<file path="src/rtl/inst_cache_fetch_pkg.sv">
// Shared definitions for the instruction fetch cache: widths, the NOP filler and FSM states.
package inst_cache_fetch_pkg;
  localparam int DATA_W     = 32;
  localparam int LINE_WORDS = 4;
  localparam int NUM_LINES  = 16;
  localparam int WORD_W     = $clog2(LINE_WORDS);
  localparam int IDX_W      = $clog2(NUM_LINES);
  localparam int TAG_W      = DATA_W - 2 - WORD_W - IDX_W;

  localparam logic [DATA_W-1:0] NOP_INST = 32'h0000_0013;

  typedef enum logic {IDLE, REFILL} state_e;
endpackage

</file>
<file path="src/rtl/inst_cache_array.sv">
// Direct-mapped line storage: async-reset valid bits, unreset tag/data, combinational read.
module inst_cache_array #(
  parameter int DATA_W     = inst_cache_fetch_pkg::DATA_W,
  parameter int LINE_WORDS = inst_cache_fetch_pkg::LINE_WORDS,
  parameter int NUM_LINES  = inst_cache_fetch_pkg::NUM_LINES,
  localparam int WW = $clog2(LINE_WORDS),
  localparam int IW = $clog2(NUM_LINES),
  localparam int TW = DATA_W - 2 - WW - IW
) (
  input  logic              clk,
  input  logic              rst,
  input  logic [IW-1:0]     rd_idx_i,
  input  logic [WW-1:0]     rd_word_i,
  input  logic [TW-1:0]     rd_tag_i,
  output logic              hit_o,
  output logic [DATA_W-1:0] rd_data_o,
  input  logic              wr_en_i,
  input  logic [IW-1:0]     wr_idx_i,
  input  logic [WW-1:0]     wr_word_i,
  input  logic [DATA_W-1:0] wr_data_i,
  input  logic              tag_we_i,
  input  logic [TW-1:0]     wr_tag_i,
  input  logic              set_valid_i,
  input  logic              flush_i
);
  logic [NUM_LINES-1:0]                              valid_q;
  logic [NUM_LINES-1:0][TW-1:0]                      tag_q;
  logic [NUM_LINES-1:0][LINE_WORDS-1:0][DATA_W-1:0]  data_q;

  // Flush wins over a same-cycle validate.
  always_ff @(posedge clk or posedge rst) begin
    if (rst)              valid_q <= '0;
    else if (flush_i)     valid_q <= '0;
    else if (set_valid_i) valid_q[wr_idx_i] <= 1'b1;
  end

  always_ff @(posedge clk) begin
    if (wr_en_i)  data_q[wr_idx_i][wr_word_i] <= wr_data_i;
    if (tag_we_i) tag_q[wr_idx_i] <= wr_tag_i;
  end

  assign hit_o     = valid_q[rd_idx_i] && (tag_q[rd_idx_i] == rd_tag_i);
  assign rd_data_o = data_q[rd_idx_i][rd_word_i];
endmodule

</file>
<file path="src/rtl/inst_cache_fetch.sv">
// PC-side fetch responder: zero-latency hit path, stalls the PC and refills a line word-by-word on a miss.
module inst_cache_fetch #(
  parameter int DATA_W     = inst_cache_fetch_pkg::DATA_W,
  parameter int LINE_WORDS = inst_cache_fetch_pkg::LINE_WORDS,
  parameter int NUM_LINES  = inst_cache_fetch_pkg::NUM_LINES,
  localparam int WW = $clog2(LINE_WORDS),
  localparam int IW = $clog2(NUM_LINES),
  localparam int TW = DATA_W - 2 - WW - IW
) (
  input  logic              clk,
  input  logic              reset,
  input  logic [DATA_W-1:0] PcAddr,
  input  logic              Flush,
  output logic [DATA_W-1:0] Inst,
  output logic              InstCacheEn,
  output logic              MemReq,
  output logic [DATA_W-1:0] MemAddr,
  input  logic              MemAck,
  input  logic [DATA_W-1:0] MemData
);
  import inst_cache_fetch_pkg::*;

  localparam logic [DATA_W-1:0] LINE_MASK = DATA_W'(LINE_WORDS*4 - 1);
  localparam logic [WW-1:0]     K_LAST    = WW'(LINE_WORDS - 1);

  state_e              state_q;
  logic [WW-1:0]       k_q;
  logic [DATA_W-1:0]   miss_base_q;
  logic                flush_pend_q;

  logic                hit;
  logic [DATA_W-1:0]   rd_data;
  logic                in_refill, wr_en, last_ack, flush_now;
  logic                unused_ok;

  assign in_refill = (state_q == REFILL);
  assign wr_en     = in_refill && MemAck;
  assign last_ack  = wr_en && (k_q == K_LAST);
  // A flush seen anywhere in the refill (including the final ack) suppresses validation.
  assign flush_now = Flush || flush_pend_q;
  assign unused_ok = &{1'b0, PcAddr[1:0]};

  inst_cache_array #(
    .DATA_W(DATA_W), .LINE_WORDS(LINE_WORDS), .NUM_LINES(NUM_LINES)
  ) u_array (
    .clk         (clk),
    .rst         (reset),
    .rd_idx_i    (PcAddr[2+WW +: IW]),
    .rd_word_i   (PcAddr[2 +: WW]),
    .rd_tag_i    (PcAddr[DATA_W-1 -: TW]),
    .hit_o       (hit),
    .rd_data_o   (rd_data),
    .wr_en_i     (wr_en),
    .wr_idx_i    (miss_base_q[2+WW +: IW]),
    .wr_word_i   (k_q),
    .wr_data_i   (MemData),
    .tag_we_i    (last_ack),
    .wr_tag_i    (miss_base_q[DATA_W-1 -: TW]),
    .set_valid_i (last_ack && !flush_now),
    .flush_i     ((!in_refill && Flush) || (last_ack && flush_now))
  );

  always_ff @(posedge clk or posedge reset) begin
    if (reset) begin
      state_q      <= IDLE;
      k_q          <= '0;
      miss_base_q  <= '0;
      flush_pend_q <= 1'b0;
    end else begin
      case (state_q)
        IDLE: begin
          if (!hit) begin
            miss_base_q <= PcAddr & ~LINE_MASK;
            k_q         <= '0;
            state_q     <= REFILL;
          end
        end
        REFILL: begin
          if (Flush) flush_pend_q <= 1'b1;
          if (MemAck) begin
            k_q <= k_q + 1'b1;
            if (k_q == K_LAST) begin
              state_q      <= IDLE;
              flush_pend_q <= 1'b0;
            end
          end
        end
        default: state_q <= IDLE;
      endcase
    end
  end

  assign MemReq      = in_refill;
  assign MemAddr     = in_refill ? miss_base_q + DATA_W'({k_q, 2'b00}) : '0;
  assign InstCacheEn = in_refill || !hit;
  assign Inst        = InstCacheEn ? DATA_W'(NOP_INST) : rd_data;
endmodule

</file>
<file path="config.mk">
export PLATFORM = ihp-sg13g2
export DESIGN_NAME = inst_cache_fetch
export DESIGN_NICKNAME = d
export VERILOG_FILES = /design/src/rtl/inst_cache_fetch_pkg.sv /design/src/rtl/inst_cache_array.sv /design/src/rtl/inst_cache_fetch.sv
export SDC_FILE = /design/constraint.sdc
export NUM_CORES = 2
export LEC_CHECK = 0
export ABC_AREA = 1
export BUFFER_PORTS_ARGS = -buffer_cell sg13g2_buf_2
export CORE_AREA = 17 17 759 762
export CTS_CLUSTER_SIZE = 7
export DETAILED_ROUTE_END_ITERATION = 10
export DIE_AREA = 0 0 776 779
export PLACE_DENSITY = 0.68
export SYNTH_ARGS = -nofsm -noshare
export SYNTH_HDL_FRONTEND = slang
export SYNTH_SLANG_ARGS = --single-unit
</file>
<file path="constraint.sdc">
create_clock -name clk -period 1.7 [get_ports clk]
set_clock_uncertainty 0.2 [all_clocks]
set_input_delay 0.17 -clock clk [delete_from_list [all_inputs] [get_ports clk]]
set_output_delay 0.17 -clock clk [all_outputs]
set_load 0.01 [all_outputs]
</file>
<file path="ihp-sg13g2_excerpts/config.mk">
# From ihp-sg13g2/config.mk (excerpt)
# A value set with ?= is a default, which the design's own settings replace.
export DONT_USE_CELLS += \
sg13g2_lgcp_1 \
sg13g2_sighold \
sg13g2_slgcp_1 \
sg13g2_dfrbp_2
export IO_PLACER_V ?= Metal2
export IO_PLACER_H ?= Metal3
export MIN_ROUTING_LAYER    ?= Metal2
export MAX_ROUTING_LAYER    ?= Metal5
</file>
<file path="ihp-sg13g2_excerpts/tech.lef">
# From ihp-sg13g2/lef/sg13g2_tech.lef (excerpt)
LAYER Metal2
  TYPE ROUTING ;
  DIRECTION VERTICAL ;
  PITCH 0.48 ;
  WIDTH 0.20 ;
END Metal2
LAYER Metal3
  TYPE ROUTING ;
  DIRECTION HORIZONTAL ;
  PITCH 0.42 ;
  WIDTH 0.20 ;
END Metal3
LAYER Metal4
  TYPE ROUTING ;
  DIRECTION VERTICAL ;
  PITCH 0.48 ;
  WIDTH 0.20 ;
END Metal4
LAYER Metal5
  TYPE ROUTING ;
  DIRECTION HORIZONTAL ;
  PITCH 0.42 ;
  WIDTH 0.20 ;
END Metal5
# From ihp-sg13g2/lef/sg13g2_stdcell.lef (excerpt)
SITE CoreSite
  CLASS CORE ;
  SIZE 0.48 BY 3.78 ;
END CoreSite
</file>
<file path="ihp-sg13g2_excerpts/setRC.tcl">
# From ihp-sg13g2/setRC.tcl (excerpt)
# Resistance in kohm and capacitance in pF, per um of wire. Final timing uses extracted values instead.
set_layer_rc -layer Metal2 -resistance 2.53519E-03 -capacitance 1.69121E-04
set_layer_rc -layer Metal3 -resistance 1.54329E-03 -capacitance 1.82832E-04
set_layer_rc -layer Metal4 -resistance 6.31424E-04 -capacitance 1.66454E-04
set_layer_rc -layer Metal5 -resistance 6.84051E-04 -capacitance 8.57431E-05
set_wire_rc -signal -resistance 2.07259E-03 -capacitance 1.73072E-04
set_wire_rc -clock -resistance 2.48603E-03 -capacitance 1.44812E-04
</file>
<file path="ihp-sg13g2_excerpts/cells.lib">
/* Parts of the Liberty data used for synthesis and timing (excerpt, values as in the source).
   Cells: for some kinds of gate, the type with the most instances after synthesis. Some cells of
   the worst setup path after layout are included. Some of that path's arcs have their delay table,
   in full. Other cells, attributes and tables are omitted. */
/* ihp-sg13g2/lib/sg13g2_stdcell_typ_1p20V_25C.lib */
library (sg13g2_stdcell_typ_1p20V_25C) {
  delay_model : table_lookup;
  capacitive_load_unit (1,pf);
  leakage_power_unit : "1pW";
  time_unit : "1ns";
  voltage_unit : "1V";
  nom_temperature : 25;
  nom_voltage : 1.2;
  operating_conditions (sg13g2_stdcell_typ_1p20V_25C) {
    process : 1;
    temperature : 25;
    voltage : 1.2;
  }
  lu_table_template (TIMING_DELAY_7x7ds1) {
    variable_1 : input_net_transition;
    variable_2 : total_output_net_capacitance;
  }
  cell (sg13g2_a21oi_1) {
    area : 9.072;
    cell_leakage_power : 114.477;
    pin (Y) {
      direction : "output";
      function : "!((A1*A2)+B1)";
    }
    pin (A1) {
      direction : "input";
      capacitance : 0.00301392;
    }
    pin (A2) {
      direction : "input";
      capacitance : 0.00304949;
    }
    pin (B1) {
      direction : "input";
      capacitance : 0.00287829;
    }
  }
  cell (sg13g2_buf_16) {
    area : 45.36;
    pin (X) {
      direction : "output";
      function : "A";
      timing () {
        related_pin : "A";
        timing_sense : positive_unate;
        timing_type : combinational;
        cell_rise (TIMING_DELAY_7x7ds1) {
          index_1 ("0.0186, 0.0966, 0.174, 0.3294, 0.6408, 1.263, 2.5074");
          index_2 ("0.001, 0.3744, 0.624, 1.0368, 1.728, 2.88, 4.8");
          values ( \
            "0.0559696, 0.129942, 0.174003, 0.246122, 0.366899, 0.567565, 0.901839", \
            "0.09361, 0.168776, 0.212744, 0.284899, 0.405533, 0.606663, 0.940961", \
            "0.118026, 0.195208, 0.238981, 0.311206, 0.431669, 0.632459, 0.966917", \
            "0.153532, 0.234971, 0.278392, 0.350112, 0.470125, 0.670778, 1.00496", \
            "0.20233, 0.294003, 0.336776, 0.408536, 0.527923, 0.72739, 1.06152", \
            "0.267844, 0.375442, 0.419163, 0.490642, 0.60992, 0.808407, 1.14129", \
            "0.357741, 0.487835, 0.534002, 0.609052, 0.728364, 0.926306, 1.25873" \
          );
        }
      }
    }
    pin (A) {
      direction : "input";
      capacitance : 0.0170499;
    }
  }
  cell (sg13g2_dfrbpq_1) {
    area : 48.9888;
    cell_leakage_power : 510.516;
    pin (Q) {
      direction : "output";
      function : "IQ";
    }
    pin (CLK) {
      direction : "input";
      capacitance : 0.00276968;
    }
    pin (D) {
      direction : "input";
      capacitance : 0.00141962;
    }
    pin (RESET_B) {
      direction : "input";
      capacitance : 0.00508666;
    }
    ff (IQ,IQN) {
      clear : "RESET_B'";
      clocked_on : "CLK";
      next_state : "D";
    }
  }
  cell (sg13g2_inv_8) {
    area : 18.144;
    pin (Y) {
      direction : "output";
      function : "!(A)";
      timing () {
        related_pin : "A";
        timing_sense : negative_unate;
        timing_type : combinational;
        cell_rise (TIMING_DELAY_7x7ds1) {
          index_1 ("0.0186, 0.0966, 0.174, 0.3294, 0.6408, 1.263, 2.5074");
          index_2 ("0.001, 0.1872, 0.312, 0.5184, 0.864, 1.44, 2.4");
          values ( \
            "0.0163317, 0.0846279, 0.12808, 0.199868, 0.319812, 0.520044, 0.853016", \
            "0.0300496, 0.127015, 0.172225, 0.244338, 0.364367, 0.565383, 0.897713", \
            "0.0366033, 0.160663, 0.211124, 0.285928, 0.406703, 0.606652, 0.940107", \
            "0.0441293, 0.212411, 0.276005, 0.363332, 0.492021, 0.694798, 1.02802", \
            "0.0523154, 0.28743, 0.373348, 0.487656, 0.642536, 0.864862, 1.20697", \
            "0.0593359, 0.384414, 0.507394, 0.663035, 0.869787, 1.14378, 1.53119", \
            "0.062054, 0.504316, 0.679407, 0.904246, 1.1909, 1.56416, 2.05753" \
          );
        }
      }
    }
    pin (A) {
      direction : "input";
      capacitance : 0.0224507;
    }
  }
  cell (sg13g2_nand2_1) {
    area : 7.2576;
    cell_leakage_power : 81.2456;
    pin (Y) {
      direction : "output";
      function : "!(A*B)";
    }
    pin (A) {
      direction : "input";
      capacitance : 0.00288593;
    }
    pin (B) {
      direction : "input";
      capacitance : 0.00297812;
    }
  }
  cell (sg13g2_nand3_1) {
    area : 9.072;
    pin (Y) {
      direction : "output";
      function : "!(A*B*C)";
      timing () {
        related_pin : "B";
        timing_sense : negative_unate;
        timing_type : combinational;
        cell_fall (TIMING_DELAY_7x7ds1) {
          index_1 ("0.0186, 0.0966, 0.174, 0.3294, 0.6408, 1.263, 2.5074");
          index_2 ("0.001, 0.0234, 0.039, 0.0648, 0.108, 0.18, 0.3");
          values ( \
            "0.0533148, 0.188643, 0.281644, 0.435409, 0.692412, 1.12095, 1.83511", \
            "0.0793009, 0.223065, 0.316535, 0.470481, 0.727995, 1.15692, 1.87092", \
            "0.0964369, 0.254611, 0.349713, 0.504202, 0.761771, 1.19054, 1.9057", \
            "0.119542, 0.308527, 0.411013, 0.569884, 0.82877, 1.25777, 1.97299", \
            "0.151558, 0.395689, 0.514605, 0.689952, 0.960926, 1.39386, 2.10871", \
            "0.19783, 0.52577, 0.675432, 0.886294, 1.19177, 1.65365, 2.38264", \
            "0.268195, 0.709684, 0.911292, 1.18024, 1.55747, 2.09096, 2.88425" \
          );
        }
      }
    }
    pin (A) {
      direction : "input";
      capacitance : 0.00287977;
    }
    pin (B) {
      direction : "input";
      capacitance : 0.00300949;
    }
    pin (C) {
      direction : "input";
      capacitance : 0.00297917;
    }
  }
  cell (sg13g2_o21ai_1) {
    area : 9.072;
    cell_leakage_power : 126.64;
    pin (Y) {
      direction : "output";
      function : "!((A1+A2)*B1)";
    }
    pin (A1) {
      direction : "input";
      capacitance : 0.00337155;
    }
    pin (A2) {
      direction : "input";
      capacitance : 0.0033406;
    }
    pin (B1) {
      direction : "input";
      capacitance : 0.00320963;
    }
  }
}
</file>
=== Yosys cells after proc, flatten, opt, wreduce, memory -nomap -nowiden ===
Cells that the tools add are included.

* Bits in registers: 2,480
* Latch bits: 0
* RAM bits: 0
* Bits in read-only memories: 0
* Bits of input ports: 68
* Output and inout bits: 66
* Logic and storage cells: 149
* Memories kept: 0

* Add/subtract/negate cells: 2
* Multipliers: 0
* Div/mod/pow operators: 0
* $lt $le $gt $ge: 6
* Equal/unequal tests: 4
* Shift operators: 0
* Mux-type cells: 32
* Bitwise operators: 3
* Reductions and logical operators: 17

{| class="wikitable"
|+ Operators by type and width
! cell !! count
|-
| 2048-bit bitwise mux || 1
|-
| 128-bit binary-select mux with 4-bit select || 1
|-
| 128-bit demux with 4-bit select || 1
|-
| 384-bit bitwise mux || 1
|-
| 128-bit two-way mux || 2
|-
| 32-bit two-way mux || 4
|-
| 24-bit binary-select mux with 4-bit select || 1
|-
| 24-bit demux with 4-bit select || 1
|-
| 32-bit binary-select mux with 2-bit select || 1
|-
| 32-bit demux with 2-bit select || 1
|-
| 24-bit two-way mux || 2
|-
| 32-bit by 4-bit adder with 32-bit output || 1
|-
| 16-bit two-way mux || 2
|-
| 24-bit equality test || 1
|-
| 16-bit bitwise OR || 1
|-
| 4-bit by 5-bit less-than comparator with 1-bit output, second input constant || 2
|-
| 1-bit logical AND || 8
|-
| 1-bit two-way mux || 8
|-
| 2-bit by 3-bit less-than comparator with 1-bit output, second input constant || 2
|-
| 1-bit binary-select mux with 4-bit select || 1
|-
| 1-bit demux with 4-bit select || 1
|-
| 4-bit by 1-bit greater-or-equal comparator with 1-bit output, second input constant || 1
|-
| 2-bit two-way mux || 2
|-
| 2-bit != test, second input constant || 2
|-
| other kinds (10) || 16
|}

=== Longest topological paths before layout ===
* Depth after elaboration: 7
* Mapped depth: 22
* Gate-level depth less buffers: 17

=== Modules after synthesis ===
A second synthesis with hierarchy kept.

* Cell total of the unflattened synthesis: 13,507
* Area, all modules: 227,011.6 µm²

{| class="wikitable"
|+ Modules (own cells, without submodules)
! module !! times used !! cells an instance !! area an instance (µm²) !! seq. area each (µm²)
|-
| inst_cache_array || 1 || 13,316 || 223,836.4 || 119,924.6
|-
| inst_cache_fetch || 1 || 191 || 3,175.2 || 1,567.6
|}

=== Worst setup path after synthesis ===
No wires, ideal clock.

* Path type: input -> output
* From: input port PcAddr[6]
* To: output port Inst[26]
* Arrival time: 1.513 ns
* Data required time: 1.330 ns
* Path slack: -0.183 ns
* Stages: 19
* Path through: buf_16 inv_8 buf_16 buf_16 buf_16 buf_16 nand2_2 nand3_1 nand3_1 nand3_1 nand2_1 xnor2_1 nand2_2 nor2_2 nor2b_2 nand3_1 buf_8 buf_16 a21oi_2

* Longest elaborated chain between the ends: 7

{| class="wikitable"
|+ Ends and longest elaborated chain
! element !! line !! source
|-
| start, declared || inst_cache_fetch.sv:12 || <nowiki>input logic [DATA_W-1:0] PcAddr,</nowiki>
|-
| 24-bit binary-select mux with 4-bit select || inst_cache_array.sv:42 || <nowiki>assign hit_o = valid_q[rd_idx_i] && (tag_q[rd_idx_i] == rd_tag_i);</nowiki>
|-
| 24-bit two-way mux (implied by the code) || inst_cache_array.sv:42 ||
|-
| 24-bit equality test || inst_cache_array.sv:42 ||
|-
| 1-bit logical AND (*) || inst_cache_array.sv:42 ||
|-
| 1-bit zero test (*) || inst_cache_fetch.sv:95 || <nowiki>assign InstCacheEn = in_refill || !hit;</nowiki>
|-
| 1-bit logical OR (*) || inst_cache_fetch.sv:95 ||
|-
| via InstCacheEn || inst_cache_fetch.sv:15 || <nowiki>output logic InstCacheEn,</nowiki>
|-
| 32-bit two-way mux (*) || inst_cache_fetch.sv:96 || <nowiki>assign Inst = InstCacheEn ? DATA_W'(NOP_INST) : rd_data;</nowiki>
|-
| end, declared || inst_cache_fetch.sv:14 || <nowiki>output logic [DATA_W-1:0] Inst,</nowiki>
|}

The timed path passes the listed nets; every way through them passes the cells marked *. The select of a mux whose other input is x is not followed.

=== Worst setup path after layout ===
* From: input port PcAddr[6]
* To: output port Inst[24]

* Longest elaborated chain between the ends: 7

{| class="wikitable"
|+ Ends and longest elaborated chain
! element !! line
|-
| 24-bit binary-select mux with 4-bit select || inst_cache_array.sv:42
|-
| 24-bit two-way mux (implied by the code) || inst_cache_array.sv:42
|-
| 24-bit equality test || inst_cache_array.sv:42
|-
| 1-bit logical AND || inst_cache_array.sv:42
|-
| 1-bit zero test || inst_cache_fetch.sv:95
|-
| 1-bit logical OR || inst_cache_fetch.sv:95
|-
| 32-bit two-way mux (*) || inst_cache_fetch.sv:96
|}

Every way passes the cells marked *; elsewhere a longest branch is shown, timed or not. The select of a mux whose other input is x is not followed.

=== The excerpt's cells in the synthesized netlist ===
{| class="wikitable"
|+ Cells by type
! cell !! count !! area (µm²)
|-
| nand2_1 || 3,336 || 24,211.4
|-
| o21ai_1 || 3,100 || 28,123.2
|-
| dfrbpq_1 || 2,480 || 121,492.2
|-
| a21oi_1 || 1,043 || 9,462.1
|-
| nand3_1 || 865 || 7,847.3
|-
| buf_16 || 60 || 2,721.6
|-
| inv_8 || 1 || 18.1
|-
| types not in the excerpt (26) || 2,801 || 25,350.7
|-
| total || 13,686 || 219,226.6
|}

=== Worst setup path after layout, arc by arc ===
Extracted parasitics: loads include the wires, and delays are computed at the effective capacitance, not at the whole load.

* Path type: input -> output
* Input arrival: 0.1700 ns

{| class="wikitable"
|+ Arcs
! cell !! pins !! edges !! input wire delay (ns) !! slew at the input (ns) !! load (pF) !! cell delay (ns) !! output arrival (ns)
|-
| buf_4 || A->X || fall->fall || 0.0001 || 0.0002 || 0.0286 || 0.0722 || 0.2423
|-
| buf_16 || A->X || fall->fall || 0.0011 || 0.0349 || 0.0878 || 0.0846 || 0.3279
|-
| inv_8 || A->Y || fall->rise || 0.0060 || 0.0335 || 0.0917 || 0.0531 || 0.3870
|-
| buf_2 || A->X || rise->rise || 0.0003 || 0.0552 || 0.0159 || 0.0965 || 0.4839
|-
| buf_8 || A->X || rise->rise || 0.0001 || 0.0436 || 0.0439 || 0.0846 || 0.5686
|-
| buf_8 || A->X || rise->rise || 0.0008 || 0.0348 || 0.0230 || 0.0723 || 0.6418
|-
| buf_8 || A->X || rise->rise || 0.0003 || 0.0252 || 0.1694 || 0.1156 || 0.7577
|-
| buf_16 || A->X || rise->rise || 0.0146 || 0.1015 || 0.0414 || 0.1032 || 0.8754
|-
| buf_2 || A->X || rise->rise || 0.0000 || 0.0276 || 0.0423 || 0.1230 || 0.9985
|-
| buf_2 || A->X || rise->rise || 0.0009 || 0.0948 || 0.0387 || 0.1507 || 1.1502
|-
| nand2_1 || A->Y || rise->fall || 0.0010 || 0.0886 || 0.0035 || 0.0630 || 1.2142
|-
| a221oi_1 || A2->Y || fall->rise || 0.0000 || 0.0443 || 0.0096 || 0.2058 || 1.4199
|-
| o21ai_1 || A2->Y || rise->fall || 0.0001 || 0.1828 || 0.0076 || 0.1129 || 1.5330
|-
| nand3_1 || A->Y || fall->rise || 0.0001 || 0.0742 || 0.0054 || 0.0576 || 1.5906
|-
| nand3_1 || B->Y || rise->fall || 0.0000 || 0.0513 || 0.0513 || 0.3676 || 1.9583
|-
| buf_4 || A->X || fall->fall || 0.0033 || 0.4345 || 0.0317 || 0.1999 || 2.1616
|-
| a21oi_2 || A1->Y || fall->rise || 0.0012 || 0.0531 || 0.0269 || 0.1320 || 2.2948
|-
| buf_2 || A->X || rise->rise || 0.0008 || 0.1520 || 0.0147 || 0.1323 || 2.4278
|}

* Arrival time: 2.4281 ns
* Data required time: 1.3300 ns
* Path slack: -1.0981 ns

==> impl_metrics.sql <==
INSERT INTO impl_metrics (metric_group, metric, value, unit) VALUES
('worst_setup_path', 'critPathMaxFanout', '8', ''),
('logic_synthesis', 'yosys_register_bits', '2480', ''),
('worst_setup_path', 'timing_worst_setup_path_type', 'input port to primary output', ''),
('timing', 'layout_min_cycle_time', '2.798', 'ns'),
('die', 'well_tap_count', '0', ''),
('worst_setup_path', 'cp_common_cell', 'sg13g2_buf_2', ''),
('flow_run', 'cap_violations', '0', ''),
('pwr', 'power_density', '708.4', 'nW/um^2'),
('worst_setup_path', 'crit_path_end_kind', 'primary output', ''),
('layout', 'area.sequential', '121500', 'um^2'),
('logic_synthesis', 'postSynthCellCount', '13690', ''),
('route', 'avgRoutedWirePerCell', '30.72', 'um'),
('placed_design', 'port-buffer-count', '129', ''),
('cts', 'cts-root-buf', 'sg13g2_buf_16', ''),
('timing', 'worst_pin_slew', '0.4622', 'ns'),
('cts', 'cts-htree-levels', '6', ''),
('layout', 'multiInputGateArea', '79080', 'um^2'),
('worst_setup_path', 'slowest_cell_on_the_critical_path', 'sg13g2_nand3_1', ''),
('status', 'violations_in_the_final_reports', 'negative setup slack', ''),
('cts', 'clockBufferDepth', '4', ''),
('layout', 'area_growth_syn_to_layout', '30.36', '%'),
('logic_synthesis', 'yosysSeqAreaShare', '55.42', '%'),
('die', 'die_w', '776', 'um'),
('cts', 'cts_inserted_buffers', '428', ''),
('timing', 'rsz0062_at_grt', 'true', ''),
('route', 'dr.pass1.iters', '5', ''),
('route', 'vias_post_dr', '110000', ''),
('worst_setup_path', 'crit_chain', 'buf_4, buf_16, inv_8, buf_2, buf_8, buf_8, buf_8, buf_16, buf_2, buf_2, nand2_1, a221oi_1, o21ai_1, nand3_1, nand3_1, buf_4, a21oi_2, buf_2', ''),
('pwr', 'combPwrFrac', '14.7', '%'),
('layout', 'final_layout_size_suffix_gt1_share', '13.34', '%'),
('logic_synthesis', 'top_area_cells_in_the_synthesized_netlist', 'sg13g2_dfrbpq_1 55%, sg13g2_o21ai_1 13%, sg13g2_nand2_1 11%', ''),
('die', 'rows', '196', ''),
('min_path', 'min_delay_src', 'u_array.data_q[276]$_DFFE_PP_', ''),
('timing', 'max_fanout_violation_count', '0', ''),
('timing', 'fin_crit_sh', '164.6', '%'),
('die', 'die_area', '604500', 'um^2'),
('timing', 'count_of_final_hold_check_violations', '0', ''),
('placed_design', 'placed_area', '259100', 'um^2'),
('layout', 'postLayoutCellArea', '285800', 'um^2'),
('timing', 'final-max-slew-violation-count', '0', ''),
('route', 'metal4RoutedLength', '30680', 'um'),
('layout', 'filler_cell_count', '30180', ''),
('cts', 'path_clk_slew', '0.02', 'ns'),
('route', 'drc', '0', ''),
('pwr', 'irDropWorstVdd', '26.87', 'mV'),
('timing', 'achievable-frequency', '0.3574', 'GHz'),
('placed_design', 'rd_place_congestion', '0.4951', ''),
('die', 'die_h', '779', 'um'),
('route', 'viasPerCell', '5.918', ''),
('pwr', 'p_leak', '18490', 'nW'),
('timing', 'worst_setup_margin', '-1.098', 'ns'),
('die', 'ios', '134', ''),
('worst_setup_path', 'crit_start', 'PcAddr[6]', ''),
('global_routing', 'grt_util_all_layers', '11.53', '%'),
('logic_synthesis', 'synth_area_leader_cell', 'sg13g2_dfrbpq_1', ''),
('route', 'drt_iter0_drc', '7507', ''),
('status', 'outcome', 'complete, but fails checks', ''),
('pwr', 'power.internal', '159.2', 'mW'),
('route', 'routed_wl', '571200', 'um'),
('layout', 'final_nets', '18630', ''),
('cts', 'tritoncts', 'done', ''),
('route', 'drt.antenna.violating_nets', '0', ''),
('route', 'wirelength_metal2', '272800', 'um'),
('worst_setup_path', 'crit_path_max_incr_delay', '0.37', 'ns'),
('min_path', 'min_path_type', 'register to register', ''),
('logic_synthesis', 'netlist_area', '219200', 'um^2'),
('die', 'initial_utilization', '39.90', '%'),
('worst_setup_path', 'worst_ep_required_time', '1.33', 'ns'),
('timing', 'finalSetupViolations', '93', ''),
('pwr', 'switching_share', '21.33', '%'),
('worst_setup_path', 'timing.critical_path.from_type', 'input port', '');
[synthesized netlist by cell type (all sizes together)]
master  count
mux2        1
nand2    3427
xnor2       3
and3        7
inv       647
nand2b    219
dfrbpq   2480
nor3       62
nand3b     10
and2        2
tiehi       1
nor2b      22
a22oi       3
a221oi    184
nand3     865
o21ai    3100
buf      1410
nor2       94
a21o       79
tielo       1
a21oi    1069
[path summary, 6_finish.rpt]
check                      slack (ns)  cells after the start                       endpoint
setup / recovery                -1.10                     18                       Inst[24]
hold / removal                   0.09                      2  u_array.data_q[276]$_DFFE_PP_
setup reg to reg                -0.32                     19    miss_base_q[18]$_DFFE_PP0P_
hold reg to reg                  0.09                      2  u_array.data_q[276]$_DFFE_PP_
max in group asynchronous        0.49                      5    miss_base_q[30]$_DFFE_PP0P_
min in group asynchronous        0.43                      3     miss_base_q[7]$_DFFE_PP0P_
[layer usage]
layer	vias to the layer above	part of all wire, %	track usage [%]
Metal5	-	0.26	0.02380
Metal4	55	5.4	0.5142
Metal3	3732	47	20.01
Metal2	51050	48	26.09
Metal1	55180	-	-
[cells by family (layout without fill, tap and decap cells)]
kind of cell	after synthesis	count (layout)	share of synthesized area, %
other	2	2436	0.006621
multiplexers	1	1	0.008276
buffers and inverters	2057	4529	8.730
XOR/XNOR	3	3	0.01986
AND/OR/NAND/NOR	4708	4708	16.81
flip-flops	2480	2480	55.42
AO/OA/AOI/OAI	4435	4435	19.01
[critical path: cells and delay by family]
kind,cells,cell delay [ns]
compound gates,3,0.45
buf+inv,12,1.27
simple gates,3,0.49
[power by group through the flow]
stage | sequential [mW] | clock (mW) | combinational, mW
after floorplan | 112 | 0 | 18.7
after global placement | 114 | 0 | 26.2
after detailed placement | 115 | 0 | 27.3
after CTS | 114 | 58.2 | 28.1
after global routing | 116 | 60.4 | 33.0
final | 114 | 58.4 | 29.7
[cells in the final DEF, fill, tap and decap left out, types with 28 or more instances in the layout]
| master | Yosys | routed |
|---|---|---|
| sg13g2_tiehi | 1 | 2432 |
| sg13g2_dlygate4sd3_1 | 0 | 80 |
| sg13g2_buf_1 | 553 | 1648 |
| sg13g2_buf_8 | 64 | 488 |
| sg13g2_a21oi_2 | 26 | 34 |
| sg13g2_o21ai_1 | 3100 | 3100 |
| sg13g2_inv_1 | 640 | 615 |
| sg13g2_buf_16 | 60 | 588 |
| sg13g2_a221oi_1 | 184 | 184 |
| sg13g2_inv_2 | 4 | 28 |
| sg13g2_nand2_2 | 91 | 199 |
| sg13g2_a21o_1 | 79 | 79 |
| sg13g2_nor3_1 | 62 | 57 |
| sg13g2_nor2_1 | 76 | 69 |
| sg13g2_buf_4 | 127 | 488 |
| sg13g2_nand3_1 | 865 | 865 |
| sg13g2_dfrbpq_1 | 2480 | 2465 |
| sg13g2_a21oi_1 | 1043 | 1035 |
| sg13g2_nand2_1 | 3336 | 3228 |
| sg13g2_buf_2 | 606 | 590 |
| sg13g2_nand2b_1 | 208 | 208 |
[through the flow]
| stage | worst slack [ns] | instances | TNS [ns] | utilization [%] | power, mW |
|---|---|---|---|---|---|
| 6_report | -1.098 | 18590 | -40.91 | 52.01 | 202.4 |
| 5_1_grt | -1.235 | 18590 | -74.44 | 52.01 | 208.9 |
| 4_1_cts | -1.078 | 18550 | -41.57 | 51.42 | 200.4 |
| 3_5_place_dp | -1.251 | 17980 | -68.79 | 47.15 | 141.9 |
| 3_3_place_gp | -1.201 | 17980 | -64.42 | 47.14 | 140.5 |
| 2_1_floorplan | -0.1614 | 16120 | -7.822 | - | 130.8 |
[flip-flops by register name, summed over array words and instances, names as in the netlist]
signal / flops
flush_pend_q: 1
k_q: 2
u_array.tag_q: 384
MemReq: 1
u_array.data_q: 2048
miss_base_q: 28
u_array.valid_q: 16
[final cells by class]
type                       instances  area share [%]
antenna                            2        0.003809
inverter                         647           1.268
tie                             2434           6.181
clock buffer                     458           7.269
multi-input combinational       9147           27.67
timing repair buffer            3424           15.08
sequential                      2480           42.52
[repair_timing]
| action | CTS | global route |
|---|---|---|
| setup buffers | 30 | 47 |
| pin swaps | 38 | 63 |
| hold buffers | 80 | 0 |
| hold endpoints to repair | 756 | 0 |
| setup endpoints to repair | 320 | 1578 |
| gates resized for setup | 178 | 390 |
No activity file was read; power rests on OpenSTA's default activity.
